The PDK used here is IHP SG13G2 with a modified .lib file: the timing, capacitance and power values were changed, while the .lef, .gds and wire RC files are unchanged. All results below are for the modified .lib, and differ from what the original PDK gives.

**src/rtl/contador_comparacoes.sv**
```systemverilog
// contador_comparacoes: debounced capture of the 4-bit comparator flags,
// with saturating per-outcome tallies and a short history for the LEDs.
module contador_comparacoes #(
   parameter int DEBOUNCE_CYCLES = 500000,
   parameter int CNT_W           = 8,
   parameter int HIST_DEPTH      = 4
) (
   input  logic                    CLOCK_50,
   input  logic                    reset,
   input  logic                    key_n,
   input  logic                    maior,
   input  logic                    igual,
   input  logic                    menor,
   output logic [CNT_W-1:0]        count_maior,
   output logic [CNT_W-1:0]        count_igual,
   output logic [CNT_W-1:0]        count_menor,
   output logic [2:0]              ultimo,
   output logic [3*HIST_DEPTH-1:0] historico,
   output logic                    captura,
   output logic                    erro
);

   localparam int CW = $clog2(DEBOUNCE_CYCLES);
   localparam int HW = 3 * HIST_DEPTH;
   localparam logic [CW-1:0] ULTIMO_CNT = CW'(DEBOUNCE_CYCLES - 1);

   typedef enum logic [1:0] {
      solto,
      filtra_aperto,
      apertado,
      filtra_soltura
   } estado_t;

   estado_t         estado;
   logic [CW-1:0]   cnt;
   logic            sync1;
   logic            key_s;
   logic            pend;
   logic [2:0]      amostra;
   logic            amostra_ok;

   assign amostra_ok = (amostra == 3'b100) ||
                       (amostra == 3'b010) ||
                       (amostra == 3'b001);

   // Flags are latched on entry to apertado and committed one edge later,
   // so captura and all updated outputs appear together.
   always_ff @(posedge CLOCK_50) begin
      if (reset) begin
         sync1       <= 1'b1;
         key_s       <= 1'b1;
         estado      <= solto;
         cnt         <= '0;
         pend        <= 1'b0;
         amostra     <= 3'b000;
         count_maior <= '0;
         count_igual <= '0;
         count_menor <= '0;
         ultimo      <= 3'b000;
         historico   <= '0;
         captura     <= 1'b0;
         erro        <= 1'b0;
      end else begin
         sync1   <= key_n;
         key_s   <= sync1;
         pend    <= 1'b0;
         captura <= 1'b0;

         unique case (estado)
            solto: begin
               if (!key_s) begin
                  estado <= filtra_aperto;
                  cnt    <= '0;
               end
            end
            filtra_aperto: begin
               if (key_s) begin
                  estado <= solto;
               end else if (cnt == ULTIMO_CNT) begin
                  estado  <= apertado;
                  pend    <= 1'b1;
                  amostra <= {maior, igual, menor};
               end else begin
                  cnt <= cnt + CW'(1);
               end
            end
            apertado: begin
               if (key_s) begin
                  estado <= filtra_soltura;
                  cnt    <= '0;
               end
            end
            filtra_soltura: begin
               if (!key_s) begin
                  estado <= apertado;
               end else if (cnt == ULTIMO_CNT) begin
                  estado <= solto;
               end else begin
                  cnt <= cnt + CW'(1);
               end
            end
            default: estado <= solto;
         endcase

         if (pend) begin
            captura <= 1'b1;
            if (amostra_ok) begin
               ultimo    <= amostra;
               historico <= HW'({historico, amostra});
               unique case (1'b1)
                  amostra[2]: begin
                     if (count_maior != '1)
                        count_maior <= count_maior + CNT_W'(1);
                  end
                  amostra[1]: begin
                     if (count_igual != '1)
                        count_igual <= count_igual + CNT_W'(1);
                  end
                  amostra[0]: begin
                     if (count_menor != '1)
                        count_menor <= count_menor + CNT_W'(1);
                  end
               endcase
            end else begin
               ultimo    <= 3'b000;
               historico <= HW'({historico, 3'b000});
               erro      <= 1'b1;
            end
         end
      end
   end

endmodule

```
**config.mk**
```make
export PLATFORM = ihp-sg13g2
export DESIGN_NAME = contador_comparacoes
export DESIGN_NICKNAME = d
export VERILOG_FILES = /design/src/rtl/contador_comparacoes.sv
export SDC_FILE = /design/constraint.sdc
export NUM_CORES = 1
export LEC_CHECK = 0
export ABC_AREA = 0
export BUFFER_PORTS_ARGS = -buffer_cell sg13g2_buf_2
export CAP_MARGIN = 20
export CORE_ASPECT_RATIO = 0.9
export CORE_MARGIN = 35
export CORE_UTILIZATION = 51
export DETAILED_ROUTE_END_ITERATION = 16
export HOLD_SLACK_MARGIN = 0.05
export LIB_FILES = /design/modified/sg13g2_stdcell_typ_1p20V_25C.lib
export PLACE_DENSITY = 0.79
export SKIP_CTS_REPAIR_TIMING = 1
export SYNTH_ARGS = -nofsm -noshare
export SYNTH_HDL_FRONTEND = slang
export SYNTH_SLANG_ARGS = --single-unit
```
**constraint.sdc**
```tcl
create_clock -name CLOCK_50 -period 1.1 [get_ports CLOCK_50]
set_input_delay 0.055 -clock CLOCK_50 [delete_from_list [all_inputs] [get_ports CLOCK_50]]
set_output_delay 0.055 -clock CLOCK_50 [all_outputs]
set_load 0.02 [all_outputs]
```
**ihp-sg13g2_excerpts/config.mk**
```make
# From ihp-sg13g2/config.mk (excerpt)
# A value set with ?= is a default, which the design's own settings replace.
export DONT_USE_CELLS += \
sg13g2_lgcp_1 \
sg13g2_sighold \
sg13g2_slgcp_1 \
sg13g2_dfrbp_2
export MIN_ROUTING_LAYER    ?= Metal2
export MAX_ROUTING_LAYER    ?= Metal5
```
**ihp-sg13g2_excerpts/tech.lef**
```lef
# From ihp-sg13g2/lef/sg13g2_tech.lef (excerpt)
LAYER Metal2
  TYPE ROUTING ;
  DIRECTION VERTICAL ;
  PITCH 0.48 ;
  WIDTH 0.20 ;
END Metal2
LAYER Metal3
  TYPE ROUTING ;
  DIRECTION HORIZONTAL ;
  PITCH 0.42 ;
  WIDTH 0.20 ;
END Metal3
LAYER Metal4
  TYPE ROUTING ;
  DIRECTION VERTICAL ;
  PITCH 0.48 ;
  WIDTH 0.20 ;
END Metal4
LAYER Metal5
  TYPE ROUTING ;
  DIRECTION HORIZONTAL ;
  PITCH 0.42 ;
  WIDTH 0.20 ;
END Metal5
# From ihp-sg13g2/lef/sg13g2_stdcell.lef (excerpt)
SITE CoreSite
  CLASS CORE ;
  SIZE 0.48 BY 3.78 ;
END CoreSite
```
**ihp-sg13g2_excerpts/setRC.tcl**
```tcl
# From ihp-sg13g2/setRC.tcl (excerpt)
# Resistance in kohm and capacitance in pF, per um of wire. Final timing uses extracted values instead.
set_layer_rc -layer Metal2 -resistance 2.53519E-03 -capacitance 1.69121E-04
set_layer_rc -layer Metal3 -resistance 1.54329E-03 -capacitance 1.82832E-04
set_layer_rc -layer Metal4 -resistance 6.31424E-04 -capacitance 1.66454E-04
set_layer_rc -layer Metal5 -resistance 6.84051E-04 -capacitance 8.57431E-05
set_wire_rc -signal -resistance 2.07259E-03 -capacitance 1.73072E-04
set_wire_rc -clock -resistance 2.48603E-03 -capacitance 1.44812E-04
```
**ihp-sg13g2_excerpts/modified/cells.lib**
```liberty
/* modified .lib: these are not the original PDK's values */
/* Excerpt of the modified library that the flow read. It holds, for a selection of cell families,
   the type with the most total area after synthesis of run 1. Some cells of the worst setup path
   after synthesis of run 1 are included. Some of that path's arcs have their delay table, with only
   the index points near the path's slews and loads. Further tables are examples, with their first
   few index points only. Everything else is left out. */
/* /design/modified/sg13g2_stdcell_typ_1p20V_25C.lib (modified) */
library (sg13g2_stdcell_typ_1p20V_25C) {
  delay_model : table_lookup;
  capacitive_load_unit (1,pf);
  leakage_power_unit : "1pW";
  time_unit : "1ns";
  voltage_unit : "1V";
  nom_voltage : 1.2;
  power_lut_template (POWER_7x7ds1) {
    variable_1 : input_transition_time;
    variable_2 : total_output_net_capacitance;
  }
  lu_table_template (TIMING_DELAY_7x7ds1) {
    variable_1 : input_net_transition;
    variable_2 : total_output_net_capacitance;
  }
  power_lut_template (passive_POWER_7x1ds1) {
    variable_1 : input_transition_time;
  }
  cell (sg13g2_a21oi_1) {
    area : 9.072;
    cell_leakage_power : 100.74;
    pin (Y) {
      direction : "output";
      function : "!((A1*A2)+B1)";
      timing () {
        related_pin : "A2";
        timing_sense : negative_unate;
        timing_type : combinational;
        cell_fall (TIMING_DELAY_7x7ds1) {
          index_1 ("0.0186, 0.0966");
          index_2 ("0.001, 0.0234");
          values ( \
            "0.0511599, 0.161744", \
            "0.0848545, 0.205432" \
          );
        }
      }
      internal_power () {
        related_pin : "B1";
        rise_power (POWER_7x7ds1) {
          index_1 ("0.0186, 0.0966, 0.174");
          index_2 ("0.001, 0.0234, 0.039");
          values ( \
            "0.00178587, 0.00214219, 0.00210932", \
            "0.00173854, 0.00194401, 0.00198226", \
            "0.00186117, 0.00188305, 0.00193043" \
          );
        }
      }
    }
    pin (A1) {
      direction : "input";
      capacitance : 0.00247141;
      rise_capacitance : 0.00244845;
      fall_capacitance : 0.00249437;
    }
    pin (A2) {
      direction : "input";
      capacitance : 0.00250058;
      rise_capacitance : 0.00253857;
      fall_capacitance : 0.00246259;
    }
    pin (B1) {
      direction : "input";
      capacitance : 0.0023602;
      rise_capacitance : 0.00241802;
      fall_capacitance : 0.00230239;
    }
  }
  cell (sg13g2_and4_1) {
    area : 14.5152;
    cell_leakage_power : 132.161;
    pin (X) {
      direction : "output";
      function : "(A*B*C*D)";
      timing () {
        related_pin : "A";
        timing_sense : positive_unate;
        timing_type : combinational;
        cell_rise (TIMING_DELAY_7x7ds1) {
          index_1 ("0.0186, 0.0966");
          index_2 ("0.001, 0.0234");
          values ( \
            "0.101267, 0.175018", \
            "0.128035, 0.202398" \
          );
        }
      }
    }
    pin (A) {
      direction : "input";
      capacitance : 0.0020143;
      rise_capacitance : 0.00200294;
      fall_capacitance : 0.00202567;
    }
    pin (B) {
      direction : "input";
      capacitance : 0.00212142;
      rise_capacitance : 0.00215072;
      fall_capacitance : 0.00209211;
    }
    pin (C) {
      direction : "input";
      capacitance : 0.00211751;
      rise_capacitance : 0.00215472;
      fall_capacitance : 0.0020803;
    }
    pin (D) {
      direction : "input";
      capacitance : 0.00212428;
      rise_capacitance : 0.00216951;
      fall_capacitance : 0.00207903;
    }
  }
  cell (sg13g2_buf_1) {
    area : 7.2576;
    cell_leakage_power : 63.9839;
    pin (X) {
      direction : "output";
      function : "A";
      timing () {
        related_pin : "A";
        timing_sense : positive_unate;
        timing_type : combinational;
        cell_fall (TIMING_DELAY_7x7ds1) {
          index_1 ("0.0186, 0.0966");
          index_2 ("0.001, 0.0234, 0.039");
          values ( \
            "0.0637649, 0.130548, 0.172757", \
            "0.103432, 0.171985, 0.214273" \
          );
        }
      }
    }
    pin (A) {
      direction : "input";
      capacitance : 0.00242183;
      rise_capacitance : 0.00245322;
      fall_capacitance : 0.00239043;
    }
  }
  cell (sg13g2_dfrbpq_1) {
    area : 48.9888;
    cell_leakage_power : 245.048;
    pin (Q) {
      direction : "output";
      function : "IQ";
      timing () {
        related_pin : "CLK";
        timing_sense : non_unate;
        timing_type : rising_edge;
        cell_rise (TIMING_DELAY_7x7ds1) {
          index_1 ("0.0186, 0.0966");
          index_2 ("0.001, 0.0234, 0.039");
          values ( \
            "0.165691, 0.234849, 0.280764", \
            "0.205516, 0.275284, 0.321322" \
          );
        }
      }
    }
    pin (CLK) {
      direction : "input";
      capacitance : 0.00301895;
      rise_capacitance : 0.00323659;
      fall_capacitance : 0.00276504;
      internal_power () {
        rise_power (passive_POWER_7x1ds1) {
          index_1 ("0.0186, 0.0966");
          values ( \
            "0.0131457, 0.012686" \
          );
        }
      }
    }
    pin (D) {
      direction : "input";
      capacitance : 0.00154739;
      rise_capacitance : 0.00153639;
      fall_capacitance : 0.00155839;
    }
    pin (RESET_B) {
      direction : "input";
      capacitance : 0.00554446;
      rise_capacitance : 0.00555528;
      fall_capacitance : 0.00553543;
    }
    ff (IQ,IQN) {
      clear : "RESET_B'";
      clocked_on : "CLK";
      next_state : "D";
    }
  }
  cell (sg13g2_inv_1) {
    area : 5.4432;
    cell_leakage_power : 45.9923;
    pin (Y) {
      direction : "output";
      function : "!(A)";
    }
    pin (A) {
      direction : "input";
      capacitance : 0.00349829;
      rise_capacitance : 0.00356142;
      fall_capacitance : 0.00343517;
    }
  }
  cell (sg13g2_inv_2) {
    area : 7.2576;
    pin (Y) {
      direction : "output";
      function : "!(A)";
      timing () {
        related_pin : "A";
        timing_sense : negative_unate;
        timing_type : combinational;
        cell_fall (TIMING_DELAY_7x7ds1) {
          index_1 ("0.0186, 0.0966");
          index_2 ("0.001, 0.0468, 0.078");
          values ( \
            "0.0140153, 0.0580502, 0.0859864", \
            "0.0277167, 0.0949717, 0.125582" \
          );
        }
      }
    }
    pin (A) {
      direction : "input";
      capacitance : 0.00692335;
      rise_capacitance : 0.00704721;
      fall_capacitance : 0.00679949;
    }
  }
  cell (sg13g2_mux2_1) {
    area : 18.144;
    cell_leakage_power : 182.291;
    pin (X) {
      direction : "output";
      function : "(!S*A0)+(S*A1)";
      timing () {
        related_pin : "A0";
        timing_sense : positive_unate;
        timing_type : combinational;
        cell_rise (TIMING_DELAY_7x7ds1) {
          index_1 ("0.0186, 0.0966");
          index_2 ("0.001, 0.0234");
          values ( \
            "0.0738744, 0.139909", \
            "0.107082, 0.173428" \
          );
        }
      }
    }
    pin (A0) {
      direction : "input";
      capacitance : 0.00311422;
      rise_capacitance : 0.00316177;
      fall_capacitance : 0.00306665;
    }
    pin (A1) {
      direction : "input";
      capacitance : 0.00323076;
      rise_capacitance : 0.00327813;
      fall_capacitance : 0.0031834;
    }
    pin (S) {
      direction : "input";
      capacitance : 0.00565635;
      rise_capacitance : 0.00570818;
      fall_capacitance : 0.00560451;
    }
  }
  cell (sg13g2_nand2_1) {
    area : 7.2576;
    cell_leakage_power : 39.8103;
    pin (Y) {
      direction : "output";
      function : "!(A*B)";
      timing () {
        related_pin : "A";
        timing_sense : negative_unate;
        timing_type : combinational;
        cell_rise (TIMING_DELAY_7x7ds1) {
          index_1 ("0.0186, 0.0966");
          index_2 ("0.001, 0.0234, 0.039");
          values ( \
            "0.0186288, 0.0712254, 0.106679", \
            "0.0358386, 0.106201, 0.142919" \
          );
        }
      }
    }
    pin (A) {
      direction : "input";
      capacitance : 0.00317452;
      rise_capacitance : 0.0032204;
      fall_capacitance : 0.00312864;
    }
    pin (B) {
      direction : "input";
      capacitance : 0.00327593;
      rise_capacitance : 0.00340563;
      fall_capacitance : 0.00314622;
    }
  }
  cell (sg13g2_nor2_1) {
    area : 7.2576;
    cell_leakage_power : 35.6571;
    pin (Y) {
      direction : "output";
      function : "!(A+B)";
      timing () {
        related_pin : "A";
        timing_sense : negative_unate;
        timing_type : combinational;
        cell_rise (TIMING_DELAY_7x7ds1) {
          index_1 ("0.0186, 0.0966, 0.174");
          index_2 ("0.001, 0.0234, 0.039");
          values ( \
            "0.0281051, 0.115854, 0.176006", \
            "0.0439591, 0.136707, 0.197061", \
            "0.0525736, 0.154901, 0.216025" \
          );
        }
      }
      internal_power () {
        related_pin : "B";
        rise_power (POWER_7x7ds1) {
          index_1 ("0.0186, 0.0966");
          index_2 ("0.001, 0.0234");
          values ( \
            "0.0021685, 0.0025741", \
            "0.00208752, 0.0023282" \
          );
        }
      }
    }
    pin (A) {
      direction : "input";
      capacitance : 0.00301027;
      rise_capacitance : 0.00298206;
      fall_capacitance : 0.00303849;
    }
    pin (B) {
      direction : "input";
      capacitance : 0.00288987;
      rise_capacitance : 0.00296284;
      fall_capacitance : 0.00281689;
    }
  }
  cell (sg13g2_o21ai_1) {
    area : 9.072;
    cell_leakage_power : 67.1192;
    pin (Y) {
      direction : "output";
      function : "!((A1+A2)*B1)";
      timing () {
        related_pin : "A2";
        timing_sense : negative_unate;
        timing_type : combinational;
        cell_rise (TIMING_DELAY_7x7ds1) {
          index_1 ("0.0186, 0.0966");
          index_2 ("0.001, 0.0234");
          values ( \
            "0.0695957, 0.257473", \
            "0.104598, 0.29987" \
          );
        }
      }
    }
    pin (A1) {
      direction : "input";
      capacitance : 0.0030344;
      rise_capacitance : 0.00311776;
      fall_capacitance : 0.00295103;
    }
    pin (A2) {
      direction : "input";
      capacitance : 0.00300654;
      rise_capacitance : 0.00317479;
      fall_capacitance : 0.00283829;
    }
    pin (B1) {
      direction : "input";
      capacitance : 0.00288867;
      rise_capacitance : 0.00296966;
      fall_capacitance : 0.00280768;
    }
  }
  cell (sg13g2_or3_1) {
    area : 12.7008;
    cell_leakage_power : 84.1269;
    pin (X) {
      direction : "output";
      function : "(A+B+C)";
    }
    pin (A) {
      direction : "input";
      capacitance : 0.00300931;
      rise_capacitance : 0.00302158;
      fall_capacitance : 0.00299705;
    }
    pin (B) {
      direction : "input";
      capacitance : 0.00293205;
      rise_capacitance : 0.00297468;
      fall_capacitance : 0.00288942;
    }
    pin (C) {
      direction : "input";
      capacitance : 0.00278757;
      rise_capacitance : 0.00289929;
      fall_capacitance : 0.00267586;
    }
  }
  cell (sg13g2_or4_1) {
    area : 14.5152;
    pin (X) {
      direction : "output";
      function : "(A+B+C+D)";
      timing () {
        related_pin : "A";
        timing_sense : positive_unate;
        timing_type : combinational;
        cell_fall (TIMING_DELAY_7x7ds1) {
          index_1 ("0.0186, 0.0966");
          index_2 ("0.001, 0.0234, 0.039");
          values ( \
            "0.240359, 0.352547, 0.405518", \
            "0.274138, 0.386298, 0.440197" \
          );
        }
      }
    }
    pin (A) {
      direction : "input";
      capacitance : 0.00300191;
      rise_capacitance : 0.00301718;
      fall_capacitance : 0.00298663;
    }
    pin (B) {
      direction : "input";
      capacitance : 0.00289669;
      rise_capacitance : 0.00293741;
      fall_capacitance : 0.00285599;
    }
    pin (C) {
      direction : "input";
      capacitance : 0.00285869;
      rise_capacitance : 0.00291783;
      fall_capacitance : 0.00279957;
    }
    pin (D) {
      direction : "input";
      capacitance : 0.00276346;
      rise_capacitance : 0.00288442;
      fall_capacitance : 0.00264249;
    }
  }
  cell (sg13g2_tiehi) {
    area : 7.2576;
    cell_leakage_power : 48.1949;
    pin (L_HI) {
      direction : "output";
      function : "1";
    }
  }
  cell (sg13g2_xnor2_1) {
    area : 14.5152;
    cell_leakage_power : 171.395;
    pin (Y) {
      direction : "output";
      function : "!(A^B)";
      timing () {
        related_pin : "A";
        timing_sense : non_unate;
        timing_type : combinational;
        cell_rise (TIMING_DELAY_7x7ds1) {
          index_1 ("0.0186, 0.0966, 0.174");
          index_2 ("0.001, 0.0234");
          values ( \
            "0.055484, 0.190143", \
            "0.0835766, 0.222955", \
            "0.101028, 0.251294" \
          );
        }
      }
    }
    pin (A) {
      direction : "input";
      capacitance : 0.00528448;
      rise_capacitance : 0.00531568;
      fall_capacitance : 0.00525328;
    }
    pin (B) {
      direction : "input";
      capacitance : 0.00478301;
      rise_capacitance : 0.00480303;
      fall_capacitance : 0.00476299;
    }
  }
}
```
(results with the modified .lib)
Cells and area after synthesis of run 1, for the excerpt's cell types
cells by type
  cell type         count  area (um^2)
  dfrbpq_1          65     3184.3
  nor2_1            42     304.8
  a21oi_1           31     281.2
  nand2_1           36     261.3
  xnor2_1           15     217.7
  o21ai_1           12     108.9
  and4_1            7      101.6
  buf_1             13     94.3
  or3_1             6      76.2
  inv_1             8      43.5
  mux2_1            1      18.1
  or4_1             1      14.5
  inv_2             1      7.3
  tiehi             1      7.3
  other types (12)  91     947.1
  total             330    5668.2

Cell delays on the worst setup path before layout of run 1
OpenSTA, ideal clock, no wires.

start of the path
  path type = register to register
  launch clock arrival = 0.0000 ns

arc by arc
  cell type  pins    edges       input slew (ns)  load (pF)  arc delay (ns)  output arrival (ns)
  dfrbpq_1   CLK->Q  rise->rise  0.0000           0.0130     0.1930          0.1930
  inv_2      A->Y    rise->fall  0.0668           0.0148     0.0400          0.2331
  or4_1      A->X    fall->fall  0.0296           0.0024     0.2521          0.4852
  buf_1      A->X    fall->fall  0.0518           0.0203     0.1389          0.6240
  or2_1      A->X    fall->fall  0.0860           0.0076     0.1772          0.8012
  o21ai_1    A2->Y   fall->rise  0.0539           0.0025     0.0986          0.8998
  a21oi_1    A2->Y   rise->fall  0.0799           0.0016     0.0806          0.9804

end of the path
  data arrival time = 0.9804 ns
  data required time = 0.9636 ns
  path slack = -0.0168 ns

(results with the modified .lib)
==> summary.log, run 1 <==
qor: synthesis.synth.lib_cells_used.distinct 26
qor: synthesis.syn-cell-area 0.00567 mm²
qor: routing.antenna_violating_nets_post_route 0
qor: worst_setup_path.timing.critical_path.from key_s$_SDFF_PP1_
qor: sta.hold_violations 0
qor: floorplanning.die_x 181 µm
qor: sta.number_of_max_fanout_violations_in_the_final_report 1
qor: pwr.leakage 160 nW
qor: worst_setup_path.setup.worst_path.class register to register
qor: routing.drt-vias-per-instance 5.29
qor: sta.finalWorstSetupSlack -0.0254 ns
qor: grt.use_metal4 0%
qor: placement.detailed_place_hpwl 8.67 mm
qor: cells_and_area.most_common_library_cell_in_the_layout_ignoring_fill_and_taps sg13g2_tiehi
qor: worst_setup_path.reg2reg_setup_slack -0.03 ns
qor: synthesis.post-synth-top-area-fraction 56.2%
qor: floorplanning.site_row_count 25
qor: synthesis.synth_comb_area_leader simple AND/OR/NAND/NOR gates
qor: grt.grt_first_pass_wirelength 17.4 mm
qor: cells_and_area.area_of_all_placed_cells_without_fillers 0.00759 mm²
qor: synthesis.synth_xor_area_share 6.66%
qor: synthesis.synthTopCellsByArea sg13g2_dfrbpq_1 56%, sg13g2_nor2_1 5.4%, sg13g2_a21oi_1 5.0%
qor: worst_hold_path.hold_path_startpoint erro$_SDFFE_PP0P_
qor: sta.clock.fmax 889 MHz
qor: cts.cts.reportedPaths.clkPinSlew 0.04 ns
qor: grt.groute.layer.metal3.usage 7.82%
qor: sta.timing.final.setup_violations 5
qor: sta.worst_slew_margin_rel 90.7%
qor: floorplanning.initial_core_util 54.1%
qor: floorplanning.core-area 0.0105 mm²
qor: worst_setup_path.critPathLaunchType register
qor: worst_hold_path.min_path_type register to register
qor: cts.clock_tree.buffer_depth 2
qor: placement.post_dp_cell_area 0.00680 mm²
qor: flow_run.cap_viol_max_count 0
qor: routing.detail_route.wirelength 11.1 mm
qor: sta.fin_worst_skew 0.00660 ns
qor: cells_and_area.area_growth_syn_to_layout 33.9%
qor: grt.grt_use_metal2 12.2%
qor: floorplanning.io_pins 47
qor: worst_setup_path.regToRegStartpoint key_s$_SDFF_PP1_
qor: sta.worst_hold_slack 0.300 ns
qor: placement.routabilityCongestion 0.533
qor: placement.placedCellCount 474
qor: floorplanning.die_h 170 µm
qor: cells_and_area.antenna-diode-count 0
qor: run_status.outcome finished with violations
qor: synthesis.synth_largest_area_cell sg13g2_dfrbpq_1
qor: sta.worst-slew-pin-transition 0.234 ns
qor: synthesis.synthCells 330
qor: grt.grt_max_degree 17
qor: synthesis.avgSynthCellArea 17.2 µm²
qor: cts.tritoncts built
qor: pwr.power 5.89 mW
qor: worst_setup_path.crit_required 1.39 ns
qor: grt.grt-ovfl-total 0
qor: grt.grt-busiest-layer Metal2
qor: floorplanning.tapcells_inserted 0
qor: cells_and_area.fin_nets 513
qor: cells_and_area.final_core_utilization 72.4%
qor: cts.cts_buffers 17
qor: grt.initial_antenna_violation_count 0
qor: routing.avgRoutedWirePerCell 21.4 µm
qor: cells_and_area.post_route_cells_drive_above_1_share 19.8%
qor: synthesis.synth_mux_area_share 0.320%
qor: worst_setup_path.worst-endpoint-arrival 1.41 ns
qor: worst_setup_path.path_max_fanout 5
qor: synthesis.synthSimpleGateAreaFrac 27.1%
qor: synthesis.syn_warnings 1
qor: sta.setup_repair_after_global_routing_missed_its_margin true
qor: worst_setup_path.setup.worst_path.end_class register
qor: synthesis.synth_compound_gate_area_share 6.88%
qor: placement.dp_slack -0.0337 ns
qor: grt.gr-usage-all-layers 4.89%
qor: synthesis.synth.ff_latch_count 65
qor: routing.first_pass_iters 4
qor: routing.detailroute.via_count 2751
qor: routing.route.detailed.drc 0
qor: cts.worst_skew_pair.late_latency 0.42 ns
qor: cts.number_of_clock_sinks 65
qor: routing.drt_first_iter_violations 111
qor: run_status.violations max-fanout violations, negative setup slack
qor: sta.setup_tns -0.0690 ns
qor: cts.cts_htree_levels 4
qor: synthesis.synth-seq-area-share 56.2%
qor: cts.cts_root_buffer sg13g2_buf_4
qor: placement.port_buffers 46
qor: pwr.vdd_drop_max 0.0103 V
qor: floorplanning.design.die.area 0.0308 mm²
qor: sta.slew_viol_final 0
qor: cells_and_area.layout.cells.most_common_list 65 x sg13g2_tiehi, 60 x sg13g2_buf_2, 57 x sg13g2_dfrbpq_1
qor: cells_and_area.instances_no_fill 520
qor: grt.first_global_vias 2724
qor: sta.layout_min_cycle_time 1.13 ns
qor: sta.fraction_of_the_cycle_the_final_worst_path_needs 102%
qor: pwr.power_density 776 mW/mm²
area by class of cell:
cell class / instances / area [µm²]
clock buffer: 17 / 392
timing repair buffer: 108 / 954
fill: 484 / 2890
multi-input combinational: 241 / 2440
sequential: 65 / 3200
clock inverter: 15 / 81.6
inverter: 9 / 50.8
tie: 65 / 472
where the power goes:
| group | switching (mW) | internal [mW] | total, mW |
|---|---|---|---|
| logic | 0.0650 | 0.0340 | 0.0991 |
| clock network | 0.731 | 1.26 | 1.99 |
| registers | 0.00239 | 3.79 | 3.80 |
| total | 0.799 | 5.09 | 5.89 |
cell usage after synthesis, drive strengths merged:
cell / count
a21oi: 31
and2: 8
and3: 4
and4: 7
buf: 14
dfrbpq: 65
inv: 9
mux2: 1
nand2: 36
nand2b: 9
nand3: 7
nand3b: 2
nand4: 14
nor2: 42
nor2b: 6
nor3: 16
nor4: 8
o21ai: 12
or2: 5
or3: 6
or4: 1
tiehi: 1
xnor2: 15
xor2: 11
worst paths after layout:
path	cells after the start	endpoint
max	6	cnt[11]$_SDFFE_PP0P_
min	2	erro$_SDFFE_PP0P_
max reg2reg	6	cnt[11]$_SDFFE_PP0P_
min reg2reg	2	erro$_SDFFE_PP0P_
kinds of logic (layout without fill, tap and decap cells):
family	after synthesis	after routing
compound gates	43	43
mux	1	1
xor+xnor	26	26
simple gates	171	171
other cells	1	65
buf+inv	23	149
flops	65	65
sequential cells by signal, summed over array words and instances, names as in the netlist:
name / count
count_maior: 8
pend: 1
historico: 10
sync1: 1
estado: 2
count_igual: 8
ultimo: 2
count_menor: 8
erro: 1
captura: 1
key_s: 1
cnt: 19
amostra: 3
worst max-delay path, stage by stage, from the launching register on:
cell and delay, ns:
sg13g2_dfrbpq_2 0.22, sg13g2_xor2_1 0.15, sg13g2_nor4_2 0.12, sg13g2_o21ai_1 0.07
sg13g2_buf_2 0.13, sg13g2_or3_1 0.22, sg13g2_a21oi_2 0.08
routing by layer:
metal,share of wire (%),wire length [µm]
Metal5,0,0
Metal4,2.1,234
Metal3,43,4810
Metal2,55,6080
Note: power is estimated with default switching activity, not from simulation.
==> run 2, diff against run 1 <==
- CORE_MARGIN: 35 -> default
- SKIP_LAST_GASP: default -> 1
(results with the modified .lib)
==> summary.log, run 2 (same netlist as run 1, synthesis figures left out) <==
qor: run_status.outcome finished with violations
qor: run_status.violations max-fanout violations, negative setup slack
qor: cells_and_area.final_core_utilization 69.5% [-3.0 points]
qor: cells_and_area.regMostFlops cnt
qor: sta.setup_tns -0.392 ns [-0.323 ns]
qor: pwr.comb_power_share 1.5% [-0.2 points]
qor: cells_and_area.post_route_cells_drive_above_1_share 18.0% [-1.8 points]
qor: sta.number_of_max_fanout_violations_in_the_final_report 1 [unchanged]
qor: cells_and_area.fin_nets 509 [-0.78%]
qor: grt.grt_first_pass_wirelength 15.5 mm [-11%]
qor: sta.worst_hold_slack 0.268 ns [-0.0326 ns]
qor: cells_and_area.area_of_all_placed_cells_without_fillers 0.00754 mm² [-0.67%]
qor: floorplanning.die_h 135 µm [-21%]
qor: cells_and_area.area_growth_syn_to_layout 33.0%
qor: cts.cts_buffers 17 [unchanged]
qor: sta.layout_min_cycle_time 1.16 ns [+0.0326 ns]
qor: worst_setup_path.critPathLaunchType register
qor: routing.metal4WireLength 315 µm [+35%]
qor: routing.drt-vias-per-instance 5.24 [-0.87%]
qor: floorplanning.io_pins 47 [unchanged]
qor: sta.worst-slew-pin-transition 0.240 ns [+0.00542 ns]
qor: grt.grt-ovfl-total 0 [unchanged]
qor: pwr.seq_power_share 64.5% [about the same]
qor: pwr.power 5.88 mW [about the same]
qor: routing.first_pass_iters 4 [unchanged]
qor: grt.gr-usage-all-layers 6.94% [+2.1 points]
qor: pwr.sw_frac_of_total 13.6% [about the same]
qor: grt.first_global_vias 2586 [-5.1%]
qor: sta.fin_worst_skew 0.00202 ns [-0.00457 ns]
qor: pwr.leakage 178 nW [+12%]
qor: routing.drt_first_iter_violations 172 [+55%]
qor: floorplanning.tapcells_inserted 0 [unchanged]
qor: cts.number_of_clock_sinks 65 [unchanged]
qor: placement.routabilityCongestion 0.482 [-9.5%]
qor: sta.finalWorstSetupSlack -0.0580 ns [-0.0326 ns]
qor: cells_and_area.registers_with_the_highest_flip_flop_counts cnt: 19 flops, historico: 10 flops
qor: routing.detail_route.wirelength 10.0 mm [-9.9%]
qor: placement.dp_slack -0.0524 ns [-0.0187 ns]
qor: cells_and_area.largest_reg_flops 19 [unchanged]
qor: grt.grt_max_degree 17 [unchanged]
qor: sta.clock.fmax 864 MHz [-2.8%]
qor: routing.route.detailed.drc 0 [unchanged]
qor: worst_setup_path.setup.worst_path.class register to register
qor: routing.metal2Wirelength 5.67 mm [-6.7%]
qor: sta.hold_violations 0 [unchanged]
qor: cts.cts.reportedPaths.clkPinSlew 0.04 ns [about the same]
qor: floorplanning.die_x 146 µm [-19%]
qor: cells_and_area.most_common_library_cell_in_the_layout_ignoring_fill_and_taps sg13g2_tiehi
qor: worst_setup_path.crit_required 1.41 ns [+0.02 ns]
qor: pwr.internal_power 5.08 mW [about the same]
qor: sta.setup_repair_after_global_routing_missed_its_margin true
qor: sta.slew_viol_final 0 [unchanged]
qor: placement.post_dp_cell_area 0.00678 mm² [-0.32%]
qor: worst_hold_path.min_path_type primary input to register
qor: worst_setup_path.setup.worst_path.end_class register
qor: routing.antenna_violating_nets_post_route 0 [unchanged]
qor: cells_and_area.instances_no_fill 516 [-0.77%]
qor: sta.timing.final.setup_violations 12 [+7]
qor: pwr.vdd_drop_max 0.00901 V [-12%]
qor: routing.avgRoutedWirePerCell 19.4 µm [-9.2%]
qor: placement.detailed_place_hpwl 7.43 mm [-14%]
qor: cts.cts_root_buffer sg13g2_buf_4
qor: floorplanning.design.die.area 0.0197 mm² [-36%]
qor: floorplanning.initial_core_util 52.2% [-1.9 points]
qor: cells_and_area.antenna-diode-count 0 [unchanged]
qor: floorplanning.core-area 0.0109 mm² [+3.5%]
qor: cts.tritoncts built
qor: worst_setup_path.path_max_fanout 6 [+1]
qor: cts.clock_tree.buffer_depth 2 [unchanged]
qor: placement.placedCellCount 471 [-0.63%]
qor: floorplanning.site_row_count 26 [+4.0%]
qor: routing.detailroute.via_count 2706 [-1.6%]
qor: sta.worst_slew_margin_rel 90.4% [-0.22 points]
qor: pwr.power_density 780 mW/mm² [+0.62%]
qor: placement.port_buffers 46 [unchanged]
qor: sta.fraction_of_the_cycle_the_final_worst_path_needs 105% [+3.0 points]
qor: routing.routed-wl-metal3 4.03 mm [-16%]
qor: cts.worst_skew_pair.late_latency 0.42 ns [about the same]
qor: flow_run.cap_viol_max_count 0 [unchanged]
qor: pwr.power.switching 0.799 mW [about the same]
qor: grt.initial_antenna_violation_count 0 [unchanged]
qor: pwr.clkPwrFrac 33.9% [about the same]
qor: cells_and_area.layout.cells.most_common_list 65 x sg13g2_tiehi, 59 x sg13g2_dfrbpq_1, 55 x sg13g2_buf_2
qor: cts.cts_htree_levels 4 [unchanged]
qor: worst_setup_path.worst-endpoint-arrival 1.47 ns [+0.06 ns]
-- run 2: metal layers --
metal | track usage, % | vias up | part of all wire (%)
Metal1 | - | 1476 | -
Metal2 | 19.2 | 1164 | 57
Metal3 | 9.85 | 66 | 40
Metal4 | 0.0970 | 0 | 3.1
Metal5 | 0 | - | 0
-- run 2: path summary, 6_finish.rpt --
check	slack (ns)	from	endpoint	cells past startpoint
worst max register to register	-0.06	amostra[1]$_SDFFE_PP0P_	count_igual[6]$_SDFFE_PP0P_	6
worst min-delay path	0.27	reset	estado[0]$_SDFFE_PP0P_	3
worst min register to register	0.32	cnt[1]$_SDFFE_PP0P_	cnt[1]$_SDFFE_PP0P_	2
worst max-delay path	-0.06	amostra[1]$_SDFFE_PP0P_	count_igual[6]$_SDFFE_PP0P_	6
-- run 2: area by class of cell --
cell class,instances,area (µm²)
clock inverter,15,81.6
timing repair buffer,104,940
tie,65,472
sequential,65,3200
clock buffer,17,392
fill,540,3310
multi-input combinational,241,2410
inverter,9,52.6
-- run 2: critical path: stages, from the launching register on --
cell,delay (ns)
sg13g2_dfrbpq_2,0.21
sg13g2_inv_2,0.02
sg13g2_or4_1,0.36
sg13g2_buf_1,0.14
sg13g2_nor3_2,0.08
sg13g2_mux2_1,0.16
sg13g2_and2_1,0.06
-- run 2: power by group through the flow --
| stage | Combinational (mW) | Clock, mW | Sequential (mW) |
|---|---|---|---|
| 2_1_floorplan | 0.0493 | 0 | 3.84 |
| 3_3_place_gp | 0.0716 | 0 | 3.84 |
| 3_5_place_dp | 0.0719 | 0 | 3.84 |
| 4_1_cts | 0.0720 | 2.04 | 3.79 |
| 5_1_grt | 0.104 | 2.16 | 3.79 |
| 6_report | 0.0908 | 2.00 | 3.80 |
==> run 3, diff against run 2 <==
- CORE_UTILIZATION: 51 -> 45
- PLACE_DENSITY: 0.79 -> 0.71
(results with the modified .lib)
==> summary.log, run 3 (same netlist as run 1, synthesis figures left out) <==
qor: grt.first_global_vias 2670 [+3.2%]
qor: sta.clock.fmax 892 MHz [+3.3%]
qor: routing.first_pass_iters 4 [unchanged]
qor: cells_and_area.fillCellCount 620 [+15%]
qor: placement.routabilityCongestion 0.483 [+0.17%]
qor: grt.grt_max_degree 17 [unchanged]
qor: cts.cts_buffers 17 [unchanged]
qor: pwr.power_density 768 mW/mm² [-1.6%]
qor: worst_setup_path.crit_required 1.41 ns [about the same]
qor: floorplanning.initial_core_util 47.2% [-5.0 points]
qor: routing.drt_first_iter_violations 147 [-15%]
qor: sta.layout_min_cycle_time 1.12 ns [-0.0374 ns]
qor: worst_setup_path.setup.worst_path.class register to register
qor: floorplanning.die_h 141 µm [+4.8%]
qor: sta.fraction_of_the_cycle_the_final_worst_path_needs 102% [-3.4 points]
qor: cells_and_area.area_growth_syn_to_layout 35.5%
qor: pwr.vdd_drop_max 0.00827 V [-8.2%]
qor: worst_setup_path.regToRegStartpoint amostra[1]$_SDFFE_PP0P_
qor: sta.worst-slew-pin-transition 0.238 ns [-0.00177 ns]
qor: sta.number_of_max_fanout_violations_in_the_final_report 1 [unchanged]
qor: cts.number_of_clock_sinks 65 [unchanged]
qor: flow_run.cap_viol_max_count 0 [unchanged]
qor: worst_setup_path.critPathLaunchType register
qor: cells_and_area.fin_nets 522 [+2.6%]
qor: cts.cts_root_buffer sg13g2_buf_4
qor: floorplanning.core-area 0.0120 mm² [+11%]
qor: cts.clock_tree.buffer_depth 2 [unchanged]
qor: worst_setup_path.path_max_fanout 5 [-1]
qor: worst_hold_path.worst_hold_path.num_cells 3 [unchanged]
qor: grt.initial_antenna_violation_count 0 [unchanged]
qor: cts.worst_skew_pair.late_latency 0.42 ns [about the same]
qor: cells_and_area.regMostFlops cnt
qor: routing.antenna_violating_nets_post_route 0 [unchanged]
qor: cts.tritoncts built
qor: cells_and_area.registers_with_the_highest_flip_flop_counts cnt: 19 flops, historico: 10 flops
qor: routing.detailroute.via_count 2730 [+0.89%]
qor: worst_hold_path.worst_hold_path.endpoint count_igual[1]$_SDFFE_PP0P_
qor: routing.drt-vias-per-instance 5.16 [-1.6%]
qor: floorplanning.io_pins 47 [unchanged]
qor: placement.dp_slack -0.0418 ns [+0.0105 ns]
qor: floorplanning.design.die.area 0.0217 mm² [+9.9%]
qor: routing.route.detailed.drc 0 [unchanged]
qor: sta.setup_repair_after_global_routing_missed_its_margin true
qor: cts.cts.reportedPaths.clkPinSlew 0.04 ns [about the same]
qor: worst_setup_path.critical_path.reg2reg.endpoint count_igual[6]$_SDFFE_PP0P_
qor: routing.detail_route.wirelength 10.0 mm [about the same]
qor: worst_setup_path.setup.worst_path.end_class register
qor: grt.grt-ovfl-total 0 [unchanged]
qor: grt.groute.layer.metal3.usage 10.0% [+0.17 points]
qor: grt.grt_use_metal2 16.4% [-2.8 points]
qor: sta.fin_worst_skew 0.00508 ns [+0.00306 ns]
qor: grt.grt-busiest-layer Metal2
qor: cts.cts_htree_levels 4 [unchanged]
qor: sta.setup_tns -0.0277 ns [+0.365 ns]
qor: placement.post_dp_cell_area 0.00687 mm² [+1.3%]
qor: sta.finalWorstSetupSlack -0.0206 ns [+0.0374 ns]
qor: worst_setup_path.worst-endpoint-arrival 1.43 ns [-0.04 ns]
qor: floorplanning.tapcells_inserted 0 [unchanged]
qor: run_status.violations max-fanout violations, negative setup slack
qor: sta.slew_viol_final 0 [unchanged]
qor: grt.use_metal4 0% [-0.097 points]
qor: worst_hold_path.min_path_type primary input to register
qor: cells_and_area.layout.cells.most_common_list 65 x sg13g2_tiehi, 63 x sg13g2_buf_2, 56 x sg13g2_dfrbpq_1
qor: cells_and_area.antenna-diode-count 0 [unchanged]
qor: sta.hold_violations 0 [unchanged]
qor: sta.worst_slew_margin_rel 90.5% [about the same]
qor: cells_and_area.most_common_library_cell_in_the_layout_ignoring_fill_and_taps sg13g2_tiehi
qor: pwr.power 5.90 mW [+0.20%]
qor: grt.grt_first_pass_wirelength 15.9 mm [+2.9%]
qor: sta.timing.final.setup_violations 3 [-9]
qor: placement.port_buffers 46 [unchanged]
qor: sta.worst_hold_slack 0.247 ns [-0.0209 ns]
qor: floorplanning.site_row_count 27 [+3.8%]
qor: cells_and_area.area_of_all_placed_cells_without_fillers 0.00768 mm² [+1.9%]
qor: worst_setup_path.r2r.worst_path.cells 6 [unchanged]
qor: cells_and_area.largest_reg_flops 19 [unchanged]
qor: placement.detailed_place_hpwl 7.58 mm [+2.0%]
qor: routing.avgRoutedWirePerCell 18.9 µm [-2.5%]
qor: run_status.outcome finished with violations
qor: cells_and_area.post_route_cells_drive_above_1_share 21.0% [+3.0 points]
qor: worst_setup_path.reg2reg_setup_slack -0.02 ns [+0.04 ns]
qor: worst_hold_path.hold_path_startpoint reset
qor: pwr.leakage 232 nW [+30%]
qor: floorplanning.die_x 153 µm [+4.9%]
qor: grt.gr-usage-all-layers 6.40% [-0.54 points]
run 3: critical path: stages, from the launching register on:
cell,delay [ns]
sg13g2_dfrbpq_2,0.20
sg13g2_inv_1,0.03
sg13g2_or4_1,0.34
sg13g2_buf_1,0.13
sg13g2_nor3_2,0.08
sg13g2_mux2_1,0.16
sg13g2_and2_1,0.06
run 3: cell type report:
class | instances | area (µm²) | share of cell area, %
multi-input cells | 241 | 2440 | 31.8
inverters | 9 | 50.8 | 0.661
tie cells | 65 | 472 | 6.14
clock inverters | 15 | 81.6 | 1.06
repair buffers | 117 | 1040 | 13.6
clock buffers | 17 | 392 | 5.10
flip-flops and latches | 65 | 3200 | 41.7
run 3: worst max path at each step:
stage                       startpoint                          end  cells after the start
3_3_place_gp           pend$_SDFF_PP0_  count_igual[2]$_SDFFE_PP0P_                      5
4_1_cts         estado[1]$_SDFFE_PP0P_         cnt[13]$_SDFFE_PP0P_                      6
3_5_place_dp    estado[1]$_SDFFE_PP0P_         cnt[13]$_SDFFE_PP0P_                      6
5_1_grt           cnt[17]$_SDFFE_PP0P_         cnt[12]$_SDFFE_PP0P_                      6
6_report       amostra[1]$_SDFFE_PP0P_  count_igual[6]$_SDFFE_PP0P_                      6
2_1_floorplan     cnt[17]$_SDFFE_PP0P_         cnt[11]$_SDFFE_PP0P_                      5
run 3: layer usage:
layer   wire (µm)  share of wire (%)
Metal5          0                  0
Metal4        169                1.7
Metal3       4320                 43
Metal2       5520                 55
run 3: stage by stage:
step	instances	utilization, %
detailed placement	482	57.3
CTS	514	61.2
global route	529	64.0
floorplan	394	-
global placement	482	57.3
finish	529	64.0
run 3: where the power goes:
group          switching, mW  internal (mW)
Clock                  0.742           1.26
Sequential           0.00265           3.79
Combinational         0.0643         0.0315
Total                  0.809           5.09
